This design was run with a modified .lib file in place of the original IHP SG13G2 PDK's. Gate delays, capacitances and power were changed (see the excerpt below), so these are not the results of the original IHP SG13G2. The PDK's .lef, .gds and wire RC files are unchanged.

`config.mk`:
```
export PLATFORM = ihp-sg13g2
export DESIGN_NAME = mash_mod
export DESIGN_NICKNAME = d
export VERILOG_FILES = /design/src/rtl/mash_mod.sv
export SDC_FILE = /design/constraint.sdc
export NUM_CORES = 1
export LEC_CHECK = 0
export BUFFER_PORTS_ARGS = -buffer_cell sg13g2_buf_2
export CORE_MARGIN = 22
export CORE_UTILIZATION = 45
export CTS_BUF_LIST = sg13g2_buf_8
export CTS_CLUSTER_SIZE = 5
export DETAILED_ROUTE_END_ITERATION = 16
export LIB_FILES = /design/modified/sg13g2_stdcell_typ_1p20V_25C.lib
export PLACE_DENSITY_LB_ADDON = 0.3
export REMOVE_ABC_BUFFERS = 1
export SKIP_CTS_REPAIR_TIMING = 1
export SLEW_MARGIN = 0
export SYNTH_ARGS = -nofsm -noshare
export SYNTH_HDL_FRONTEND = slang
export SYNTH_SLANG_ARGS = --single-unit
```
`constraint.sdc`:
```
create_clock -name clk -period 11.3 [get_ports clk]
set_clock_uncertainty 0.1 [all_clocks]
set_input_delay 0 -clock clk [delete_from_list [all_inputs] [get_ports clk]]
set_output_delay 0 -clock clk [all_outputs]
set_load 0.02 [all_outputs]
```
`src/rtl/mash_mod.sv`:
```
// mash_mod: runtime-selectable MASH 1-1-..-1 sigma-delta modulator (order 1..MAX_ORDER).
// A fractional target is noise-shaped into a small signed integer sequence y, added to an
// integer base, saturated to [0, 2^OUT_W-1] and presented as an output code. Stepping is
// gated by en; the output trails the modulator core by a fixed 4-step delay line.
//
// Ports:
//   clk      clock
//   rst_n    asynchronous active-low reset
//   en       step strobe, one modulator step per cycle with en=1
//   clr      synchronous clear (wins over en); relatches order
//   order    requested order minus 1, clamped to MAX_ORDER
//   target   unsigned fraction target/2^ACC_W
//   base     unsigned integer part
//   value    modulated output code
//   valid    value holds a computed sample
//   sat      value was clamped on the latest update
//   carries  stage carries c1..cK of the newest step
//
// Optional build macro: DITHER_EN adds a 23-bit LFSR (x^23+x^18+1) whose LSB is added
// into the stage-1 input LSB each step.
module mash_mod #(
  parameter int unsigned ACC_W     = 32,
  parameter int unsigned OUT_W     = 16,
  parameter int unsigned MAX_ORDER = 4
) (
  input  logic                 clk,
  input  logic                 rst_n,
  input  logic                 en,
  input  logic                 clr,
  input  logic [1:0]           order,
  input  logic [ACC_W-1:0]     target,
  input  logic [OUT_W-1:0]     base,
  output logic [OUT_W-1:0]     value,
  output logic                 valid,
  output logic                 sat,
  output logic [MAX_ORDER-1:0] carries
);

  localparam logic [2:0] MaxK = 3'(MAX_ORDER);

  logic [2:0]       k_q;
  logic             pend_q;     // order not yet latched since reset release
  logic [2:0]       k_req;
  logic [2:0]       k_lim;
  logic [2:0]       k_eff;

  logic [ACC_W-1:0] acc_q [4];
  logic [ACC_W-1:0] acc_d [4];
  logic [ACC_W-1:0] stage_in;
  logic [ACC_W:0]   sum;
  logic [3:0]       c_new;
  logic [3:0]       carry_q;    // carries of the newest step, i.e. c_k[n-1] while stepping n
  logic [3:2]       p2_q;       // c3[n-2], c4[n-2]
  logic             p3_q;       // c4[n-3]
  logic [4:0]       y_new;
  logic             dith;

  logic [4:0]       dly_y_q [4];
  logic [OUT_W-1:0] dly_b_q [4];
  logic [3:0]       dly_v_q;

  logic [OUT_W+1:0] ext_y;
  logic [OUT_W+1:0] raw;
  logic [OUT_W-1:0] clamped;
  logic             clip;

  logic [OUT_W-1:0] value_q;
  logic             valid_q;
  logic             sat_q;

  assign k_req = {1'b0, order} + 3'd1;
  assign k_lim = (k_req > MaxK) ? MaxK : k_req;
  // On the first edge after reset release the order input is used directly.
  assign k_eff = pend_q ? k_lim : k_q;

`ifdef DITHER_EN
  logic [22:0] lfsr_q;
  assign dith = lfsr_q[0];

  always_ff @(posedge clk or negedge rst_n) begin
    if (!rst_n) begin
      lfsr_q <= 23'd1;
    end else if (clr) begin
      lfsr_q <= 23'd1;
    end else if (en) begin
      lfsr_q <= {lfsr_q[21:0], lfsr_q[22] ^ lfsr_q[17]};
    end
  end
`else
  assign dith = 1'b0;
`endif

  // Same-step chained accumulators; stages at or above K hold zero.
  always_comb begin
    stage_in = target;
    sum      = '0;
    c_new    = '0;
    for (int k = 0; k < 4; k++) begin
      acc_d[k] = '0;
      if (k < int'(k_eff)) begin
        sum = {1'b0, acc_q[k]} + {1'b0, stage_in}
            + {{ACC_W{1'b0}}, ((k == 0) ? dith : 1'b0)};
        acc_d[k] = sum[ACC_W-1:0];
        c_new[k] = sum[ACC_W];
        stage_in = sum[ACC_W-1:0];
      end
    end
  end

  // y = c1 + (1-z^-1)c2 + (1-z^-1)^2 c3 + (1-z^-1)^3 c4, 5-bit two's complement wrap.
  always_comb begin
    y_new = {4'b0, c_new[0]}
          + {4'b0, c_new[1]} - {4'b0, carry_q[1]}
          + {4'b0, c_new[2]} - {3'b0, carry_q[2], 1'b0} + {4'b0, p2_q[2]}
          + {4'b0, c_new[3]} - {3'b0, carry_q[3], carry_q[3]}
          + {3'b0, p2_q[3], p2_q[3]} - {4'b0, p3_q};
  end

  // Saturating add of the oldest delayed sample.
  always_comb begin
    ext_y   = {{(OUT_W - 3){dly_y_q[3][4]}}, dly_y_q[3]};
    raw     = {2'b00, dly_b_q[3]} + ext_y;
    clamped = raw[OUT_W-1:0];
    clip    = 1'b0;
    if (raw[OUT_W+1]) begin
      clamped = '0;
      clip    = 1'b1;
    end else if (raw[OUT_W]) begin
      clamped = '1;
      clip    = 1'b1;
    end
  end

  always_ff @(posedge clk or negedge rst_n) begin
    if (!rst_n) begin
      k_q     <= 3'd0;
      pend_q  <= 1'b1;
      carry_q <= '0;
      p2_q    <= '0;
      p3_q    <= 1'b0;
      dly_v_q <= '0;
      value_q <= '0;
      valid_q <= 1'b0;
      sat_q   <= 1'b0;
      for (int i = 0; i < 4; i++) begin
        acc_q[i]   <= '0;
        dly_y_q[i] <= '0;
        dly_b_q[i] <= '0;
      end
    end else if (clr) begin
      k_q     <= k_lim;
      pend_q  <= 1'b0;
      carry_q <= '0;
      p2_q    <= '0;
      p3_q    <= 1'b0;
      dly_v_q <= '0;
      value_q <= '0;
      valid_q <= 1'b0;
      sat_q   <= 1'b0;
      for (int i = 0; i < 4; i++) begin
        acc_q[i]   <= '0;
        dly_y_q[i] <= '0;
        dly_b_q[i] <= '0;
      end
    end else begin
      if (pend_q) begin
        k_q    <= k_lim;
        pend_q <= 1'b0;
      end
      if (en) begin
        for (int i = 0; i < 4; i++) begin
          acc_q[i] <= acc_d[i];
        end
        carry_q <= c_new;
        p2_q    <= carry_q[3:2];
        p3_q    <= p2_q[3];
        dly_y_q[0] <= y_new;
        dly_b_q[0] <= base;
        dly_v_q    <= {dly_v_q[2:0], 1'b1};
        for (int i = 1; i < 4; i++) begin
          dly_y_q[i] <= dly_y_q[i-1];
          dly_b_q[i] <= dly_b_q[i-1];
        end
        if (dly_v_q[3]) begin
          value_q <= clamped;
          sat_q   <= clip;
          valid_q <= 1'b1;
        end
      end
    end
  end

  assign value   = value_q;
  assign valid   = valid_q;
  assign sat     = sat_q;
  assign carries = carry_q[MAX_ORDER-1:0];

endmodule

```
`ihp-sg13g2_excerpts/config.mk`:
```
# Excerpt of ihp-sg13g2/config.mk
# A value set with ?= is a default, which the design's own settings replace.
export DONT_USE_CELLS += \
sg13g2_lgcp_1 \
sg13g2_sighold \
sg13g2_slgcp_1 \
sg13g2_dfrbp_2
export CORE_MARGIN ?= 17.5
export PLACE_DENSITY ?= 0.65
export MIN_ROUTING_LAYER    ?= Metal2
export MAX_ROUTING_LAYER    ?= Metal5
```
`ihp-sg13g2_excerpts/tech.lef`:
```
# Excerpt of ihp-sg13g2/lef/sg13g2_tech.lef
LAYER Metal2
  TYPE ROUTING ;
  DIRECTION VERTICAL ;
  PITCH 0.48 ;
  WIDTH 0.20 ;
END Metal2
LAYER Metal3
  TYPE ROUTING ;
  DIRECTION HORIZONTAL ;
  PITCH 0.42 ;
  WIDTH 0.20 ;
END Metal3
LAYER Metal4
  TYPE ROUTING ;
  DIRECTION VERTICAL ;
  PITCH 0.48 ;
  WIDTH 0.20 ;
END Metal4
LAYER Metal5
  TYPE ROUTING ;
  DIRECTION HORIZONTAL ;
  PITCH 0.42 ;
  WIDTH 0.20 ;
END Metal5
# Excerpt of ihp-sg13g2/lef/sg13g2_stdcell.lef
SITE CoreSite
  CLASS CORE ;
  SIZE 0.48 BY 3.78 ;
END CoreSite
```
`ihp-sg13g2_excerpts/setRC.tcl`:
```
# Excerpt of ihp-sg13g2/setRC.tcl
# Resistance in kohm and capacitance in pF, per um of wire. Final timing uses extracted values instead.
set_layer_rc -layer Metal2 -resistance 2.53519E-03 -capacitance 1.69121E-04
set_layer_rc -layer Metal3 -resistance 1.54329E-03 -capacitance 1.82832E-04
set_layer_rc -layer Metal4 -resistance 6.31424E-04 -capacitance 1.66454E-04
set_layer_rc -layer Metal5 -resistance 6.84051E-04 -capacitance 8.57431E-05
set_wire_rc -signal -resistance 2.07259E-03 -capacitance 1.73072E-04
set_wire_rc -clock -resistance 2.48603E-03 -capacitance 1.44812E-04
```
`ihp-sg13g2_excerpts/modified/cells.lib`:
```
/* modified .lib (not the original values) */
/* An excerpt, not the whole library; the values are the modified ones that the flow read. Cells:
   for some kinds of gate, the type with the most total area after synthesis of run 1. It also
   covers part of the worst setup path after layout of run 1. Some of that path's arcs have their
   delay table, with only the index points near the path's slews and loads. Where several tables fit
   an arc's edges, the slowest sets its delay; tables that set no delay on this path are left out.
   The other tables are samples, cut to their first index points. Everything else is left out. */
/* /design/modified/sg13g2_stdcell_typ_1p20V_25C.lib (modified) */
library (sg13g2_stdcell_typ_1p20V_25C) {
  delay_model : table_lookup;
  capacitive_load_unit (1,pf);
  leakage_power_unit : "1pW";
  time_unit : "1ns";
  voltage_unit : "1V";
  input_threshold_pct_fall : 50;
  input_threshold_pct_rise : 50;
  nom_voltage : 1.2;
  output_threshold_pct_fall : 50;
  output_threshold_pct_rise : 50;
  slew_lower_threshold_pct_fall : 20;
  slew_lower_threshold_pct_rise : 20;
  slew_upper_threshold_pct_fall : 80;
  slew_upper_threshold_pct_rise : 80;
  power_lut_template (POWER_7x7ds1) {
    variable_1 : input_transition_time;
    variable_2 : total_output_net_capacitance;
  }
  lu_table_template (TIMING_DELAY_7x7ds1) {
    variable_1 : input_net_transition;
    variable_2 : total_output_net_capacitance;
  }
  power_lut_template (passive_POWER_7x1ds1) {
    variable_1 : input_transition_time;
  }
  cell (sg13g2_a21oi_1) {
    area : 9.072;
    cell_leakage_power : 136.228;
    pin (Y) {
      direction : "output";
      function : "!((A1*A2)+B1)";
      internal_power () {
        related_pin : "B1";
        rise_power (POWER_7x7ds1) {
          index_1 ("0.0186, 0.0966, 0.174");
          index_2 ("0.001, 0.0234, 0.039");
          values ( \
            "0.00229297, 0.00275047, 0.00270826", \
            "0.00223219, 0.00249601, 0.00254512", \
            "0.00238965, 0.00241774, 0.00247858" \
          );
        }
      }
    }
    pin (A1) {
      direction : "input";
      capacitance : 0.0039181;
    }
    pin (A2) {
      direction : "input";
      capacitance : 0.00396434;
    }
    pin (B1) {
      direction : "input";
      capacitance : 0.00374178;
    }
  }
  cell (sg13g2_a221oi_1) {
    area : 14.5152;
    pin (Y) {
      direction : "output";
      function : "!((A1*A2)+(B1*B2)+C1)";
      timing () {
        related_pin : "B1";
        timing_sense : negative_unate;
        timing_type : combinational;
        when : "(A1 * !A2 * B2 * !C1)";
        cell_rise (TIMING_DELAY_7x7ds1) {
          index_1 ("0.0966, 0.174, 0.3294");
          index_2 ("0.0234, 0.039");
          values ( \
            "0.247722, 0.352718", \
            "0.267457, 0.372716", \
            "0.305733, 0.413151" \
          );
        }
      }
    }
    pin (A1) {
      direction : "input";
      capacitance : 0.00385652;
    }
    pin (A2) {
      direction : "input";
      capacitance : 0.00390321;
    }
    pin (B1) {
      direction : "input";
      capacitance : 0.00380189;
    }
    pin (B2) {
      direction : "input";
      capacitance : 0.00392677;
    }
    pin (C1) {
      direction : "input";
      capacitance : 0.00371267;
    }
  }
  cell (sg13g2_and2_1) {
    area : 9.072;
    cell_leakage_power : 177.517;
    pin (X) {
      direction : "output";
      function : "(A*B)";
    }
    pin (A) {
      direction : "input";
      capacitance : 0.00305107;
    }
    pin (B) {
      direction : "input";
      capacitance : 0.00304334;
    }
  }
  cell (sg13g2_and4_1) {
    area : 14.5152;
    pin (X) {
      direction : "output";
      function : "(A*B*C*D)";
      timing () {
        related_pin : "B";
        timing_sense : positive_unate;
        timing_type : combinational;
        cell_fall (TIMING_DELAY_7x7ds1) {
          index_1 ("0.0966, 0.174, 0.3294");
          index_2 ("0.001, 0.0234");
          values ( \
            "0.10227, 0.15862", \
            "0.126194, 0.18418", \
            "0.160735, 0.222564" \
          );
        }
      }
    }
    pin (A) {
      direction : "input";
      capacitance : 0.00284372;
    }
    pin (B) {
      direction : "input";
      capacitance : 0.00299495;
    }
    pin (C) {
      direction : "input";
      capacitance : 0.00298943;
    }
    pin (D) {
      direction : "input";
      capacitance : 0.00299898;
    }
  }
  cell (sg13g2_buf_1) {
    area : 7.2576;
    cell_leakage_power : 176.507;
    pin (X) {
      direction : "output";
      function : "A";
      timing () {
        related_pin : "A";
        timing_sense : positive_unate;
        timing_type : combinational;
        cell_fall (TIMING_DELAY_7x7ds1) {
          index_1 ("0.0966, 0.174, 0.3294, 0.6408");
          index_2 ("0.001, 0.0234, 0.039, 0.0648");
          values ( \
            "0.0598369, 0.0994952, 0.123959, 0.164167", \
            "0.0737947, 0.114425, 0.138965, 0.17928", \
            "0.0929075, 0.136212, 0.160686, 0.201046", \
            "0.118069, 0.16609, 0.190589, 0.230853" \
          );
        }
      }
    }
    pin (A) {
      direction : "input";
      capacitance : 0.00219549;
    }
  }
  cell (sg13g2_dfrbpq_1) {
    area : 48.9888;
    cell_leakage_power : 730.038;
    pin (Q) {
      direction : "output";
      function : "IQ";
      timing () {
        related_pin : "CLK";
        timing_sense : non_unate;
        timing_type : rising_edge;
        cell_rise (TIMING_DELAY_7x7ds1) {
          index_1 ("0.0186, 0.0966");
          index_2 ("0.0234, 0.039");
          values ( \
            "0.175029, 0.209249", \
            "0.205165, 0.239476" \
          );
        }
      }
    }
    pin (CLK) {
      direction : "input";
      capacitance : 0.00290816;
      internal_power () {
        rise_power (passive_POWER_7x1ds1) {
          index_1 ("0.0186, 0.0966, 0.174");
          values ( \
            "0.00695948, 0.00671611, 0.00673275" \
          );
        }
      }
    }
    pin (D) {
      direction : "input";
      capacitance : 0.0014906;
    }
    pin (RESET_B) {
      direction : "input";
      capacitance : 0.00534099;
    }
    ff (IQ,IQN) {
      clear : "RESET_B'";
      clocked_on : "CLK";
      next_state : "D";
    }
  }
  cell (sg13g2_inv_1) {
    area : 5.4432;
    cell_leakage_power : 147.427;
    pin (Y) {
      direction : "output";
      function : "!(A)";
      timing () {
        related_pin : "A";
        timing_sense : negative_unate;
        timing_type : combinational;
        cell_rise (TIMING_DELAY_7x7ds1) {
          index_1 ("0.0186, 0.0966, 0.174");
          index_2 ("0.001, 0.0234, 0.039");
          values ( \
            "0.0228268, 0.0942356, 0.142232", \
            "0.0442151, 0.141391, 0.1913", \
            "0.0548998, 0.178743, 0.234473" \
          );
        }
      }
    }
    pin (A) {
      direction : "input";
      capacitance : 0.00361299;
    }
  }
  cell (sg13g2_mux2_1) {
    area : 18.144;
    cell_leakage_power : 490.215;
    pin (X) {
      direction : "output";
      function : "(!S*A0)+(S*A1)";
      timing () {
        related_pin : "S";
        timing_sense : negative_unate;
        timing_type : combinational;
        when : "(A0 * !A1)";
        cell_rise (TIMING_DELAY_7x7ds1) {
          index_1 ("0.0186, 0.0966, 0.174, 0.3294");
          index_2 ("0.001, 0.0234, 0.039");
          values ( \
            "0.0866715, 0.138603, 0.171365", \
            "0.111647, 0.163657, 0.19643", \
            "0.12718, 0.17917, 0.211883", \
            "0.149226, 0.201264, 0.234024" \
          );
        }
      }
    }
    pin (A0) {
      direction : "input";
      capacitance : 0.00364252;
    }
    pin (A1) {
      direction : "input";
      capacitance : 0.00377884;
    }
    pin (S) {
      direction : "input";
      capacitance : 0.00661591;
    }
  }
  cell (sg13g2_nand2_1) {
    area : 7.2576;
    cell_leakage_power : 114.556;
    pin (Y) {
      direction : "output";
      function : "!(A*B)";
      timing () {
        related_pin : "B";
        timing_sense : negative_unate;
        timing_type : combinational;
        cell_fall (TIMING_DELAY_7x7ds1) {
          index_1 ("0.0186, 0.0966, 0.174");
          index_2 ("0.001, 0.0234");
          values ( \
            "0.0227896, 0.0833138", \
            "0.0388014, 0.107289", \
            "0.0480813, 0.127633" \
          );
        }
      }
      internal_power () {
        related_pin : "B";
        rise_power (POWER_7x7ds1) {
          index_1 ("0.0186, 0.0966");
          index_2 ("0.001, 0.0234, 0.039");
          values ( \
            "0.00136189, 0.00146489, 0.00144766", \
            "0.00125538, 0.00136985, 0.00137348" \
          );
        }
      }
    }
    pin (A) {
      direction : "input";
      capacitance : 0.00277049;
    }
    pin (B) {
      direction : "input";
      capacitance : 0.002859;
    }
  }
  cell (sg13g2_nor2_1) {
    area : 7.2576;
    cell_leakage_power : 167.505;
    pin (Y) {
      direction : "output";
      function : "!(A+B)";
    }
    pin (A) {
      direction : "input";
      capacitance : 0.00349678;
    }
    pin (B) {
      direction : "input";
      capacitance : 0.00335692;
    }
  }
  cell (sg13g2_nor3_1) {
    area : 9.072;
    pin (Y) {
      direction : "output";
      function : "!(A+B+C)";
      timing () {
        related_pin : "A";
        timing_sense : negative_unate;
        timing_type : combinational;
        cell_rise (TIMING_DELAY_7x7ds1) {
          index_1 ("0.0186, 0.0966, 0.174");
          index_2 ("0.001, 0.0234");
          values ( \
            "0.04606, 0.165361", \
            "0.061404, 0.18179", \
            "0.0707226, 0.19481" \
          );
        }
      }
    }
    pin (A) {
      direction : "input";
      capacitance : 0.00346263;
    }
    pin (B) {
      direction : "input";
      capacitance : 0.0034756;
    }
    pin (C) {
      direction : "input";
      capacitance : 0.00333357;
    }
  }
  cell (sg13g2_o21ai_1) {
    area : 9.072;
    cell_leakage_power : 158.3;
    pin (Y) {
      direction : "output";
      function : "!((A1+A2)*B1)";
      timing () {
        related_pin : "A1";
        timing_sense : negative_unate;
        timing_type : combinational;
        cell_rise (TIMING_DELAY_7x7ds1) {
          index_1 ("0.0186, 0.0966, 0.174");
          index_2 ("0.001, 0.0234");
          values ( \
            "0.0574837, 0.192319", \
            "0.0819995, 0.220188", \
            "0.0979402, 0.244038" \
          );
        }
      }
    }
    pin (A1) {
      direction : "input";
      capacitance : 0.00360756;
    }
    pin (A2) {
      direction : "input";
      capacitance : 0.00357444;
    }
    pin (B1) {
      direction : "input";
      capacitance : 0.0034343;
    }
  }
  cell (sg13g2_or3_1) {
    area : 12.7008;
    cell_leakage_power : 141.431;
    pin (X) {
      direction : "output";
      function : "(A+B+C)";
      timing () {
        related_pin : "A";
        timing_sense : positive_unate;
        timing_type : combinational;
        cell_rise (TIMING_DELAY_7x7ds1) {
          index_1 ("0.0186, 0.0966");
          index_2 ("0.001, 0.0234");
          values ( \
            "0.0432528, 0.088572", \
            "0.0706461, 0.11623" \
          );
        }
      }
    }
    pin (A) {
      direction : "input";
      capacitance : 0.00238669;
    }
    pin (B) {
      direction : "input";
      capacitance : 0.00232542;
    }
    pin (C) {
      direction : "input";
      capacitance : 0.00221083;
    }
  }
  cell (sg13g2_tiehi) {
    area : 7.2576;
    cell_leakage_power : 89.4218;
    pin (L_HI) {
      direction : "output";
      function : "1";
    }
  }
  cell (sg13g2_xnor2_1) {
    area : 14.5152;
    cell_leakage_power : 239.563;
    pin (Y) {
      direction : "output";
      function : "!(A^B)";
      timing () {
        related_pin : "A";
        timing_sense : non_unate;
        timing_type : combinational;
        cell_rise (TIMING_DELAY_7x7ds1) {
          index_1 ("0.0186, 0.0966");
          index_2 ("0.001, 0.0234, 0.039");
          values ( \
            "0.0625555, 0.214377, 0.317799", \
            "0.0942285, 0.25137, 0.355211" \
          );
        }
      }
    }
    pin (A) {
      direction : "input";
      capacitance : 0.00522826;
    }
    pin (B) {
      direction : "input";
      capacitance : 0.00473213;
    }
  }
}
```
The following results are with the modified .lib, not the original.
# Yosys cells after proc, flatten, opt, wreduce, memory -nomap -nowiden
# Cells that the tools add are included.
# classes
reduce_logical	3
magnitude_cmp	5
add_sub_neg	15
mux	41
# ops
op	count
128-bit 2-to-1 mux	2
32-bit 2-to-1 mux	7
32-bit by 32-bit adder with 33-bit output	4
64-bit 2-to-1 mux	2
16-bit 2-to-1 mux	5
20-bit 2-to-1 mux	2
17-bit by 5-bit adder with 18-bit output	1
4-bit 2-to-1 mux	4
1-bit 2-to-1 mux	14
5-bit by 1-bit adder with 5-bit output	2
3-bit 2-to-1 mux	3
1-bit by 3-bit < comparator with 1-bit output, first input constant	2
2-bit by 3-bit < comparator with 1-bit output, first input constant	2
5-bit by 2-bit adder with 5-bit output	1
4-bit by 3-bit subtractor with 5-bit output	1
5-bit by 1-bit subtractor with 5-bit output	1
5-bit by 2-bit subtractor with 5-bit output	1
3-bit by 2-bit adder with 4-bit output	1
2-bit 2-to-1 mux	2
2-bit nonzero test	2
2-bit by 1-bit adder with 3-bit output, second input constant	1
3-bit greater-than comparator, second input constant	1
2-bit by 1-bit subtractor with 3-bit output	1
1-bit by 1-bit adder with 2-bit output	1
2-bit AND reduction	1
# totals
regBits	245
input_bits	54

# Depth between registers and ports, before layout
# Gate-level depths: netlist of run 1.
# logic_depth
ltp_word	19
depth_mapped	59
mapped_depth_nobuf	37

# Worst setup path after synthesis of run 1
# OpenSTA, ideal clock, no wires.
# synth_timing
path_type	flip-flop to flip-flop
start	register acc_q[96] (netlist bit)
end	register dly_y_q[17] (netlist bit)
stages_incl_launch_ff	53
synth_period_minus_slack_ns	4.791
setup_time_ns	0.092
t_arrival_ns	4.599
setup_slack_ns	6.509
path_cell_list	dfrbpq_1 > buf_8 > nand3_1 > a221oi_1 > buf_2 > o21ai_1 > buf_4 > buf_16 > or3_1 > buf_2 > and3_1 > o21ai_1 > a22oi_1 > xnor2_1 > buf_1 > a21o_1 > or4_1 > buf_4 > [... 17 more ...] > or4_1 > and3_1 > buf_2 > nor2_1 > mux2_1 > and4_1 > buf_2 > nand2_1 > nand4_1 > a221oi_1 > buf_4 > a21oi_2 > o21ai_1 > a22oi_1 > a221oi_1 > xnor2_1 > and4_1 > nor3_1
# synth_via
elab_chain_len	15
word_cells_on_any_way	22
# synth_rtl
item	line	text
start, declared	47	logic [ACC_W-1:0] acc_q [4];
start signal, assigned by index	172	acc_q[i] <= acc_d[i];
32-bit by 32-bit adder with 33-bit output *	101	sum = {1'b0, acc_q[k]} + {1'b0, stage_in}
32-bit 2-to-1 mux	100	if (k < int'(k_eff)) begin
32-bit by 32-bit adder with 33-bit output	101	
32-bit 2-to-1 mux or 1-bit 2-to-1 mux (tied branches)	100	
32-bit by 32-bit adder with 33-bit output or 1-bit by 1-bit adder with 2-bit output (tied branches)	101, 113	
1-bit 2-to-1 mux or 2-bit by 1-bit subtractor with 3-bit output (tied branches)	100, 113	
3-bit by 2-bit adder with 4-bit output	114	+ {4'b0, c_new[2]} - {3'b0, carry_q[2], 1'b0} + {4'b0, p2_q[2]}
4-bit by 3-bit subtractor with 5-bit output	114	
5-bit by 1-bit adder with 5-bit output	114	
5-bit by 1-bit adder with 5-bit output *	115	+ {4'b0, c_new[3]} - {3'b0, carry_q[3], carry_q[3]}
5-bit by 2-bit subtractor with 5-bit output *	115	
5-bit by 2-bit adder with 5-bit output *	116	+ {3'b0, p2_q[3], p2_q[3]} - {4'b0, p3_q};
5-bit by 1-bit subtractor with 5-bit output *	116	
20-bit 2-to-1 mux *	170	if (en) begin
20-bit 2-to-1 mux *	150	end else if (clr) begin
end signal, assigned by index	181	dly_y_q[i] <= dly_y_q[i-1];
end, declared	58	logic [4:0] dly_y_q [4];
# Mark *: on every way between the ends. The rest lies on a longest branch, timed or not. The select of a mux whose other input is x is not followed.
# A chain may end at the register's enable or synchronous reset.

# Worst setup path after layout of run 1
# layout_timing
start	register acc_q[98] (netlist bit)
end	register dly_y_q[17] (netlist bit)
# The elaborated chain is that of the path after synthesis.

# Use of the excerpt's cells after synthesis of run 1
# synth_cell_usage
cell	count	area_um2
dfrbpq_1	245	12002.3
nand2_1	451	3273.2
a21oi_1	352	3193.3
buf_1	399	2895.8
o21ai_1	318	2884.9
xnor2_1	184	2670.8
nor2_1	336	2438.6
a221oi_1	87	1262.8
nor3_1	135	1224.7
or3_1	78	990.7
and2_1	98	889.1
mux2_1	48	870.9
inv_1	157	854.6
and4_1	23	333.8
tiehi	1	7.3
types not in the excerpt (23)	874	9972.0
all cells	3786	45764.6

# Cell delays on the worst setup path of the routed design of run 1
# Loads are pin plus wire capacitance. Wire resistance can move a delay away from a plain table lookup.
# layout_launch
path_type	flip-flop to flip-flop
launch_clock_arrival_ns	0.2168
# layout_path_arcs
cell	pins	edges	input_wire_delay_ns	in_slew_ns	load_pF	arc_delay_ns	t_out_ns
dfrbpq_1	CLK -> Q	rise -> rise	0.0000	0.0219	0.0288	0.1880	0.4048
buf_1	A -> X	rise -> rise	0.0001	0.0968	0.0379	0.1327	0.5376
nand2_1	B -> Y	rise -> fall	0.0002	0.1120	0.0094	0.0670	0.6049
a221oi_1	A1 -> Y	fall -> rise	0.0000	0.0483	0.0236	0.2439	0.8488
o21ai_1	A1 -> Y	rise -> fall	0.0002	0.2647	0.0304	0.2293	1.0784
buf_1	A -> X	fall -> fall	0.0003	0.1820	0.0376	0.1375	1.2162
o21ai_1	A1 -> Y	fall -> rise	0.0005	0.0858	0.0204	0.1979	1.4146
a22oi_1	B2 -> Y	rise -> fall	0.0001	0.1974	0.0257	0.1712	1.5859
nand3b_1	A_N -> Y	fall -> fall	0.0004	0.1420	0.0082	0.1063	1.6926
a21oi_1	A2 -> Y	fall -> rise	0.0001	0.0655	0.0059	0.0768	1.7695
a221oi_1	C1 -> Y	rise -> fall	0.0001	0.0582	0.0235	0.0762	1.8458
buf_1	A -> X	fall -> fall	0.0004	0.1310	0.0309	0.1175	1.9636
[... 17 more ...]	--	--	--	--	--	--	--
a221oi_1	B1 -> Y	rise -> fall	0.0000	0.0445	0.0118	0.0787	4.8957
nand4_1	D -> Y	fall -> rise	0.0001	0.0870	0.0113	0.0638	4.9596
nand4_1	C -> Y	rise -> fall	0.0000	0.0576	0.0109	0.1114	5.0710
a221oi_1	B1 -> Y	fall -> rise	0.0001	0.0985	0.0365	0.3360	5.4071
a21oi_2	A2 -> Y	rise -> fall	0.0006	0.3825	0.0112	0.1156	5.5234
o21ai_1	A1 -> Y	fall -> rise	0.0000	0.0704	0.0150	0.1595	5.6829
a22oi_1	B2 -> Y	rise -> fall	0.0001	0.1539	0.0209	0.1388	5.8218
mux2_1	S -> X	fall -> rise	0.0003	0.1353	0.0081	0.1358	5.9578
and2_1	B -> X	rise -> rise	0.0000	0.0368	0.0046	0.0856	6.0435
nand4_1	A -> Y	rise -> fall	0.0000	0.0310	0.0259	0.1692	6.2127
and4_1	B -> X	fall -> fall	0.0004	0.1981	0.0041	0.1396	6.3528
nor3_1	A -> Y	fall -> rise	0.0000	0.0292	0.0029	0.0581	6.4109
# layout_path_end
t_arrival_ns	6.4109
required_ns	11.3126
setup_slack_ns	4.9018

The following results are with the modified .lib, not the original.
==> impl_metrics.yaml, run 1 <==
critical_path:
  endpoint_kind: "flip-flop"
  crit_top_cell: "a221oi_1"
  timing.critical_path.slowest_cell_delay_ns: 0.43
  rrSetupSlack_ns: 4.90
  crit_required_ns: 11.31
  criticalPathCategory: "flip-flop to flip-flop"
  crit_path_start: "acc_q[98]"
  start_kind: "flip-flop"
  worst_path_max_delay_cell: "xnor2_1"
  crit_fanout: 8
  worst_r2r_src: "acc_q[98]"
  worst_ep_arrival_time_ns: 6.41
detailed_routing:
  routed-via-count: 25300
  drt_first_iter_violations: 1538
  metal4WireLength_um: 3280
  drtAntennaViolNets: 0
  drt-pass1-iter-count: 5
  metal3_length_um: 44000
  routed_via_density: 6.77
  routed_wirelength_um: 93500
  drt_drc_violations_left: 0
  routedWlPerCell_um: 25.0
  wirelength_metal2_um: 46200
min_path:
  hold_path_class: "input port to flip-flop"
  worstHoldStart: "en"
power:
  internal_power_w: 0.00221
  power.leakage_nw: 5480
  p_comb_share_pct: 62.9
  sw_frac_of_total_pct: 50.2
  part_of_the_power_in_the_clock_network_pct: 14.9
  power.share.sequential_pct: 22.2
  powerDensity_mw_per_mm2: 95.4
  switchingPower_w: 0.00223
  worst_ir_drop_vdd_v: 0.00370
clock_network:
  cts.reportedPaths.clkPinSlew_ns: 0.02
  clock_tree_from_tritoncts: "done"
  clock-sinks: 245
  ctsRootBufferMaster: "buf_8"
  cts-buffers-inserted: 58
  cts-root-to-sink-buffers: 3
  skew_pair_late_insertion_delay_ns: 0.22
  clock_tree.htree_level_count: 3
logic_synthesis:
  synthSimpleGateAreaFrac_pct: 32.0
  postSynthRegisterBits: 245
  synth_area_mm2: 0.0458
  yosys-top-cells-area: "dfrbpq_1 (26%), nand2_1 (7.2%), a21oi_1 (7.0%)"
  ys.flop_type: "dfrbpq_1"
  synthCells: 3786
  synth_comb_area_leader: "simple AND/OR/NAND/NOR gates"
  synth.distinct_cells: 38
  synth_top_area_cell: "dfrbpq_1"
  ys_seq_area_share_pct: 26.2
  post_synth.cell_area_avg_um2: 12.1
  synth_compound_gate_area_share_pct: 21.0
  synth_top_area_share_pct: 26.2
  muxShareOfSynthArea_pct: 2.32
  synthXorXnorAreaFrac_pct: 7.61
  yosysWarningCount: 1
timing:
  drv_slew: 0
  tightest_slew_ns: 0.487
  final_min_period_over_clock_period_pct: 56.6
  finalCriticalPeriod_ns: 6.40
  max_freq_mhz: 156
  fanout_violations: 0
  finalSetupTns_ns: 0
  grt_setup_unrepaired: "no"
  final-hold-violation-count: 0
  setup-violations-final: 0
  maxSlewHeadroom_pct: 80.6
floorplanning:
  die_area_mm2: 0.132
  num_io_pins: 76
  die_width_um: 363
  taps: 0
  overall_die_height_um: 363
  start_util_pct: 45.2
  placeable_area_mm2: 0.101
  rows: 84
placement:
  place.port_buffers: 75
  place_area_mm2: 0.0443
  hpwl_um: 72600
  place_congestion: 0.506
global_route:
  via_count_of_the_first_global_routing_pass: 24700
  grt_antenna_before_repair: 0
  largest_net_degree_at_the_start_of_global_routing: 9
  track_usage_pct: 9.08
  grt_pass1_wl_um: 150000
  grt.overflow.total: 0
outcome:
  run_status: "finished clean"
final_layout:
  final_core_util_pct: 45.9
  final_nets: 3787
  layout-drive-gt1-share_pct: 4.25
  final-seq-area_mm2: 0.0120
  nFillCells: 6329
  area_growth_syn_to_layout_pct: 1.57
  most-common-layout-cells: "nand2_1 (451), a21oi_1 (352), nor2_1 (336), o21ai_1 (318), buf_1 (274)"
  mostFrequentLayoutCell: "nand2_1"
  layout.cell_area.non_filler_mm2: 0.0465
  multiInputGateArea_mm2: 0.0288
  insertedDiodeCount: 0
job:
  cap_viol_max_count: 0
==> power by group through the flow <==
stage | Sequential [W] | Clock, W | Combinational, W
6_report | 0.000985 | 0.000660 | 0.00279
5_1_grt | 0.00100 | 0.000705 | 0.00310
4_1_cts | 0.000984 | 0.000664 | 0.00274
3_5_place_dp | 0.000987 | 0 | 0.00274
3_3_place_gp | 0.000987 | 0 | 0.00270
2_1_floorplan | 0.000983 | 0 | 0.00215
==> per-stage QoR <==
step | hold slack, ns | instances | worst slack (ns) | power, W
after floorplan | -0.0607 | 3285 | 5.33 | 0.00313
after global placement | 0.0227 | 3634 | 5.21 | 0.00369
after detailed placement | 0.0228 | 3634 | 5.03 | 0.00372
after CTS | -0.228 | 3699 | 5.00 | 0.00439
after global routing | 0.0127 | 3738 | 4.33 | 0.00480
final | 0.0347 | 3738 | 4.90 | 0.00444
==> cell families after synthesis <==
| logic type | Yosys count |
|---|---|
| AO/OA/AOI/OAI | 948 |
| other | 1 |
| multiplexers | 53 |
| XOR/XNOR | 240 |
| AND/OR/NAND/NOR | 1641 |
| flip-flops | 245 |
| buffers and inverters | 658 |
==> worst max-delay path, delay by kind of cell, from the launching register on <==
family / cells / cell delay (ns)
compound gates: 17 / 2.87
simple gates: 17 / 1.92
xor+xnor: 2 / 0.71
buf+inv: 3 / 0.39
flops: 1 / 0.19
mux: 1 / 0.14
==> layer usage <==
metal | vias up | GRT usage, % | part of all wire (%)
Metal2 | 11600 | 21.2 | 49
Metal1 | 13100 | - | -
Metal5 | - | 0 | 0.067
Metal3 | 596 | 15.6 | 47
Metal4 | 14 | 0.106 | 3.5
==> area by class of cell <==
class,instances,area share [%]
Multi-Input combinational cell,2882,61.9
Sequential cell,245,25.8
Timing Repair Buffer,388,7.11
Clock buffer,65,3.30
Inverter,157,1.84
Tie cell,1,0.0156
==> worst paths after layout <==
check	end	cells past startpoint
worst max-delay path	dly_y_q[17]	40
max in group asynchronous	value[13]	10
min in group asynchronous	acc_q[98]	2
worst min register to register	dly_b_q[16]	2
worst min-delay path	dly_b_q[62]	4
worst max register to register	dly_y_q[17]	40
==> registers in the layout, indices dropped and copies added (netlist names), 2 cells and up <==
| register | count |
|---|---|
| acc_q | 128 |
| dly_b_q | 64 |
| dly_y_q | 20 |
| value | 16 |
| carries | 4 |
| dly_v_q | 4 |
| k_q | 3 |
| p2_q | 2 |
==> synthesized netlist by cell type (all sizes together), types with 64 or more instances <==
cell and instances:
dfrbpq 245, nand2 452, a22oi 95, xnor2 184, a21oi 359, o21ai 318
nor3 138, and2 98, a21o 89, nor4 64, a221oi 87, buf 501
or3 78, nor2 338, nand4 86, inv 157, nand3 143
No activity file was read; power rests on OpenSTA's default activity.
==> run 2: changes to the inputs <==
- clock period: 11.3 -> 5.1 ns (I/O delays scaled with it)
The following results are with the modified .lib, not the original.
==> impl_metrics.yaml, run 2 (same netlist as run 1, synthesis figures left out) <==
outcome:
  run_status: "finished clean"
floorplanning:
  die_area_mm2: 0.132
  die_width_um: 363
  rows: 84
  taps: 0
  num_io_pins: 76
  start_util_pct: 45.2
  overall_die_height_um: 363
  placeable_area_mm2: 0.101
timing:
  final_min_period_over_clock_period_pct: 95.0
  final-hold-violation-count: 0
  tightest_slew_ns: 0.411
  finalCriticalPeriod_ns: 4.84
  finalSetupTns_ns: 0
  max_freq_mhz: 206
  maxSlewHeadroom_pct: 83.6
  grt_setup_unrepaired: "yes"
  fanout_violations: 0
  setup-violations-final: 0
  drv_slew: 0
critical_path:
  worst_path_max_delay_cell: "dfrbpq_2"
  crit_fanout: 8
  rrSetupSlack_ns: 0.26
  endpoint_kind: "flip-flop"
  criticalPathCategory: "flip-flop to flip-flop"
  timing.critical_path.slowest_cell_delay_ns: 0.17
  worstRegToRegCells: 49
  worst_ep_arrival_time_ns: 4.86
  crit_required_ns: 5.11
  start_kind: "flip-flop"
  worstPathBufferInverterCount: 12
  cpLargestDelayFamily: "compound AO/OA/AOI/OAI gates"
  worst_r2r_src: "acc_q[97]"
  crit_top_cell: "buf_2"
  r2r_end: "dly_y_q[17]"
clock_network:
  cts-buffers-inserted: 59
  ctsRootBufferMaster: "buf_8"
  clock_tree_from_tritoncts: "done"
  cts-root-to-sink-buffers: 3
  clock_tree.htree_level_count: 3
  clock-sinks: 245
  skew_pair_late_insertion_delay_ns: 0.23
  cts.reportedPaths.clkPinSlew_ns: 0.02
detailed_routing:
  drtAntennaViolNets: 0
  drt_first_iter_violations: 1616
  routed_wirelength_um: 97100
  routedWlPerCell_um: 24.0
  drt_drc_violations_left: 0
  drt-pass1-iter-count: 5
  routed-via-count: 26500
  routed_via_density: 6.55
final_layout:
  regMostFlops: "acc_q"
  reg.largest.list: "acc_q x128, dly_b_q x64, dly_y_q x20"
  final_nets: 4091
  insertedDiodeCount: 0
  final_core_util_pct: 48.6
  largest_register_ff_count: 128
  area_growth_syn_to_layout_pct: 7.50
  most-common-layout-cells: "buf_1 (476), nand2_1 (446), a21oi_1 (340), nor2_1 (330), o21ai_1 (318)"
  mostFrequentLayoutCell: "buf_1"
  layout-drive-gt1-share_pct: 8.09
min_path:
  worstHoldStart: "target[27]"
  holdPathStages: 4
  hold_path_class: "input port to flip-flop"
  worst_hold_path.endpoint: "acc_q[123]"
placement:
  place.port_buffers: 75
  place_congestion: 0.504
  hpwl_um: 73700
global_route:
  grt_pass1_wl_um: 151000
  grt_antenna_before_repair: 0
  largest_net_degree_at_the_start_of_global_routing: 9
  track_usage_pct: 9.13
  grt.overflow.total: 0
  via_count_of_the_first_global_routing_pass: 25200
job:
  cap_viol_max_count: 0
power:
  worst_ir_drop_vdd_v: 0.00823
  power.leakage_nw: 5260
  powerDensity_mw_per_mm2: 218
## run 2: worst reg2reg max path: cells and delay by family, from the launching register on
family / cells / stage delay [ns]
buffers and inverters: 12 / 0.89
AO/OA/AOI/OAI: 19 / 1.90
XOR/XNOR: 3 / 0.36
AND/OR/NAND/NOR: 15 / 1.31
flip-flops: 1 / 0.17
## run 2: how the worst max path moves through the flow
stage / startpoint / endpoint / slack (ns) / cells after the start
detailed placement: acc_q[96] / dly_y_q[17] / -0.13 / 39
CTS: acc_q[96] / dly_y_q[17] / -0.16 / 39
global route: k_q[2] / dly_y_q[17] / -0.09 / 49
finish: acc_q[97] / dly_y_q[17] / 0.26 / 49
floorplan: pend_q / dly_y_q[17] / -0.87 / 37
global placement: acc_q[96] / dly_y_q[17] / -0.05 / 40
## run 2: power breakdown
part | total [W] | internal [W] | switching, W
Combinational | 0.00706 | 0.00272 | 0.00434
Clock | 0.00147 | 0.000838 | 0.000627
Sequential | 0.00219 | 0.00193 | 0.000266
Total | 0.0107 | 0.00549 | 0.00523
## run 2: metrics by stage
| step | hold slack, ns | worst slack, ns | power (W) | instances | instance area, um^2 |
|---|---|---|---|---|---|
| 6_report | 0.00637 | 0.256 | 0.0107 | 4044 | 49200 |
| 5_1_grt | 0.00456 | -0.0924 | 0.0116 | 4044 | 49200 |
| 4_1_cts | -0.236 | -0.161 | 0.0100 | 3828 | 46800 |
| 3_5_place_dp | 0.0219 | -0.126 | 0.00852 | 3760 | 45300 |
| 3_3_place_gp | 0.0239 | -0.0531 | 0.00845 | 3760 | 45300 |
| 2_1_floorplan | -0.0607 | -0.866 | 0.00693 | 3285 | 41600 |
## run 2: area by class of cell
class                      instances  area (um^2)
fill                            6242        52000
multi-input combinational       2882        29000
sequential                       245        12000
timing repair buffer             691         5740
clock buffer                      66         1560
inverter                         157          856
clock inverter                     2         10.9
tie                                1         7.26
## run 2: metal layers
layer / wire length (um) / global-route usage [%] / vias up
Metal2: 48600 / 21.4 / 12100
Metal3: 45000 / 15.7 / 670
Metal1: - / - / 13700
Metal5: 16 / 0 / -
Metal4: 3540 / 0.0129 / 4
==> run 3: changes to the inputs <==
- CORE_UTILIZATION: 45 -> 59
The following results are with the modified .lib, not the original.
==> impl_metrics.yaml, run 3 (same netlist as run 1, synthesis figures left out) <==
outcome:
  run_status: "finished clean"
global_route:
  grt.overflow.total: 0
  grt_pass1_wl_um: 153000
  grt_antenna_before_repair: 0
  largest_net_degree_at_the_start_of_global_routing: 9
  track_usage_pct: 11.7
  via_count_of_the_first_global_routing_pass: 25100
timing:
  drv_slew: 0
  final_min_period_over_clock_period_pct: 98.2
  max_freq_mhz: 200
  setup-violations-final: 0
  maxSlewHeadroom_pct: 88.0
  final-hold-violation-count: 0
  finalCriticalPeriod_ns: 5.01
  finalSetupTns_ns: 0
  tightest_slew_ns: 0.301
  layout_setup_ws_ns: 0.0943
  fanout_violations: 0
critical_path:
  worst_ep_arrival_time_ns: 5.01
  crit_top_cell: "buf_2"
  worstRegToRegCells: 51
  rrSetupSlack_ns: 0.09
  r2r_end: "dly_y_q[17]"
  criticalPathCategory: "flip-flop to flip-flop"
  crit_required_ns: 5.11
  timing.critical_path.slowest_cell_delay_ns: 0.18
  cpLargestDelayFamily: "compound AO/OA/AOI/OAI gates"
  endpoint_kind: "flip-flop"
  worstPathBufferInverterCount: 15
  crit_fanout: 8
  worst_r2r_src: "acc_q[97]"
  worst_path_max_delay_cell: "or4_1"
  start_kind: "flip-flop"
placement:
  hpwl_um: 75100
  place.port_buffers: 75
  place_congestion: 0.526
  pre_cts_ws_ns: -0.316
  place_area_mm2: 0.0452
clock_network:
  clock_tree_from_tritoncts: "done"
  ctsRootBufferMaster: "buf_8"
  cts.reportedPaths.clkPinSlew_ns: 0.02
  clock-sinks: 245
  skew_pair_late_insertion_delay_ns: 0.21
  clock_tree.htree_level_count: 3
  cts-buffers-inserted: 58
  cts-root-to-sink-buffers: 3
final_layout:
  final_core_util_pct: 64.7
  layout-drive-gt1-share_pct: 8.35
  largest_register_ff_count: 128
  final_nets: 4157
  reg.largest.list: "acc_q x128, dly_b_q x64, dly_y_q x20"
  most-common-layout-cells: "buf_1 (534), nand2_1 (447), a21oi_1 (334), nor2_1 (327), o21ai_1 (318)"
  area_growth_syn_to_layout_pct: 8.61
  insertedDiodeCount: 0
  mostFrequentLayoutCell: "buf_1"
  regMostFlops: "acc_q"
  layout.cell_area.non_filler_mm2: 0.0497
floorplanning:
  die_width_um: 323
  taps: 0
  die_area_mm2: 0.104
  start_util_pct: 59.6
  overall_die_height_um: 323
  placeable_area_mm2: 0.0768
  rows: 73
  num_io_pins: 76
detailed_routing:
  drt_drc_violations_left: 0
  routed_via_density: 6.82
  drt_first_iter_violations: 2049
  drtAntennaViolNets: 0
  drt-pass1-iter-count: 5
  routed_wirelength_um: 100000
  routed-via-count: 28000
  routedWlPerCell_um: 24.4
power:
  worst_ir_drop_vdd_v: 0.00656
  power.leakage_nw: 2960
  total_power_w: 0.0110
  powerDensity_mw_per_mm2: 222
min_path:
  holdPathStages: 4
  worst_hold_path.endpoint: "acc_q[113]"
  worstHoldStart: "target[17]"
  hold_path_class: "input port to flip-flop"
job:
  cap_viol_max_count: 0
-- run 3: area by class of cell --
class / instances / area (um^2)
Clock buffer: 65 / 1530
Sequential cell: 245 / 12000
Timing Repair Buffer: 758 / 6250
Fill cell: 4037 / 27100
Inverter: 157 / 856
Tie cell: 1 / 7.26
Multi-Input combinational cell: 2882 / 29100
-- run 3: layer usage --
layer / vias up / routed length, um / global-route usage [%] / share of wire [%]
Metal1: 13800 / - / - / -
Metal2: 12700 / 49200 / 28.8 / 49
Metal3: 1422 / 43300 / 18.6 / 43
Metal4: 24 / 7790 / 0.502 / 7.8
Metal5: - / 128 / 0 / 0.13
-- run 3: worst reg2reg max path, delay by kind of cell, from the launching register on --
kind            cells  stage delay (ns)
compound gates     19             1.92
buf+inv            15             1.20
xor+xnor            3             0.34
flops               1             0.17
simple gates       13             1.08
mux                 1             0.12
-- run 3: worst max path at each step --
stage	start	endpoint	cells past startpoint
after floorplan	pend_q	dly_y_q[17]	37
after global placement	acc_q[97]	dly_y_q[17]	42
after detailed placement	acc_q[97]	dly_y_q[19]	42
after CTS	acc_q[97]	dly_y_q[17]	41
after global routing	acc_q[97]	dly_y_q[18]	52
final	acc_q[97]	dly_y_q[17]	51
-- run 3: power by group --
part,internal [W],total (W),switching [W]
registers,0.00193,0.00220,0.000268
clock network,0.000824,0.00143,0.000602
logic,0.00285,0.00742,0.00458
total,0.00560,0.0110,0.00544
-- run 3: metrics by stage --
stage	hold WS, ns	std cells
after floorplan	-0.0607	3285
after global placement	0.0226	3755
after detailed placement	0.0233	3755
after CTS	-0.210	3820
after global routing	0.0112	4108
final	0.0125	4108
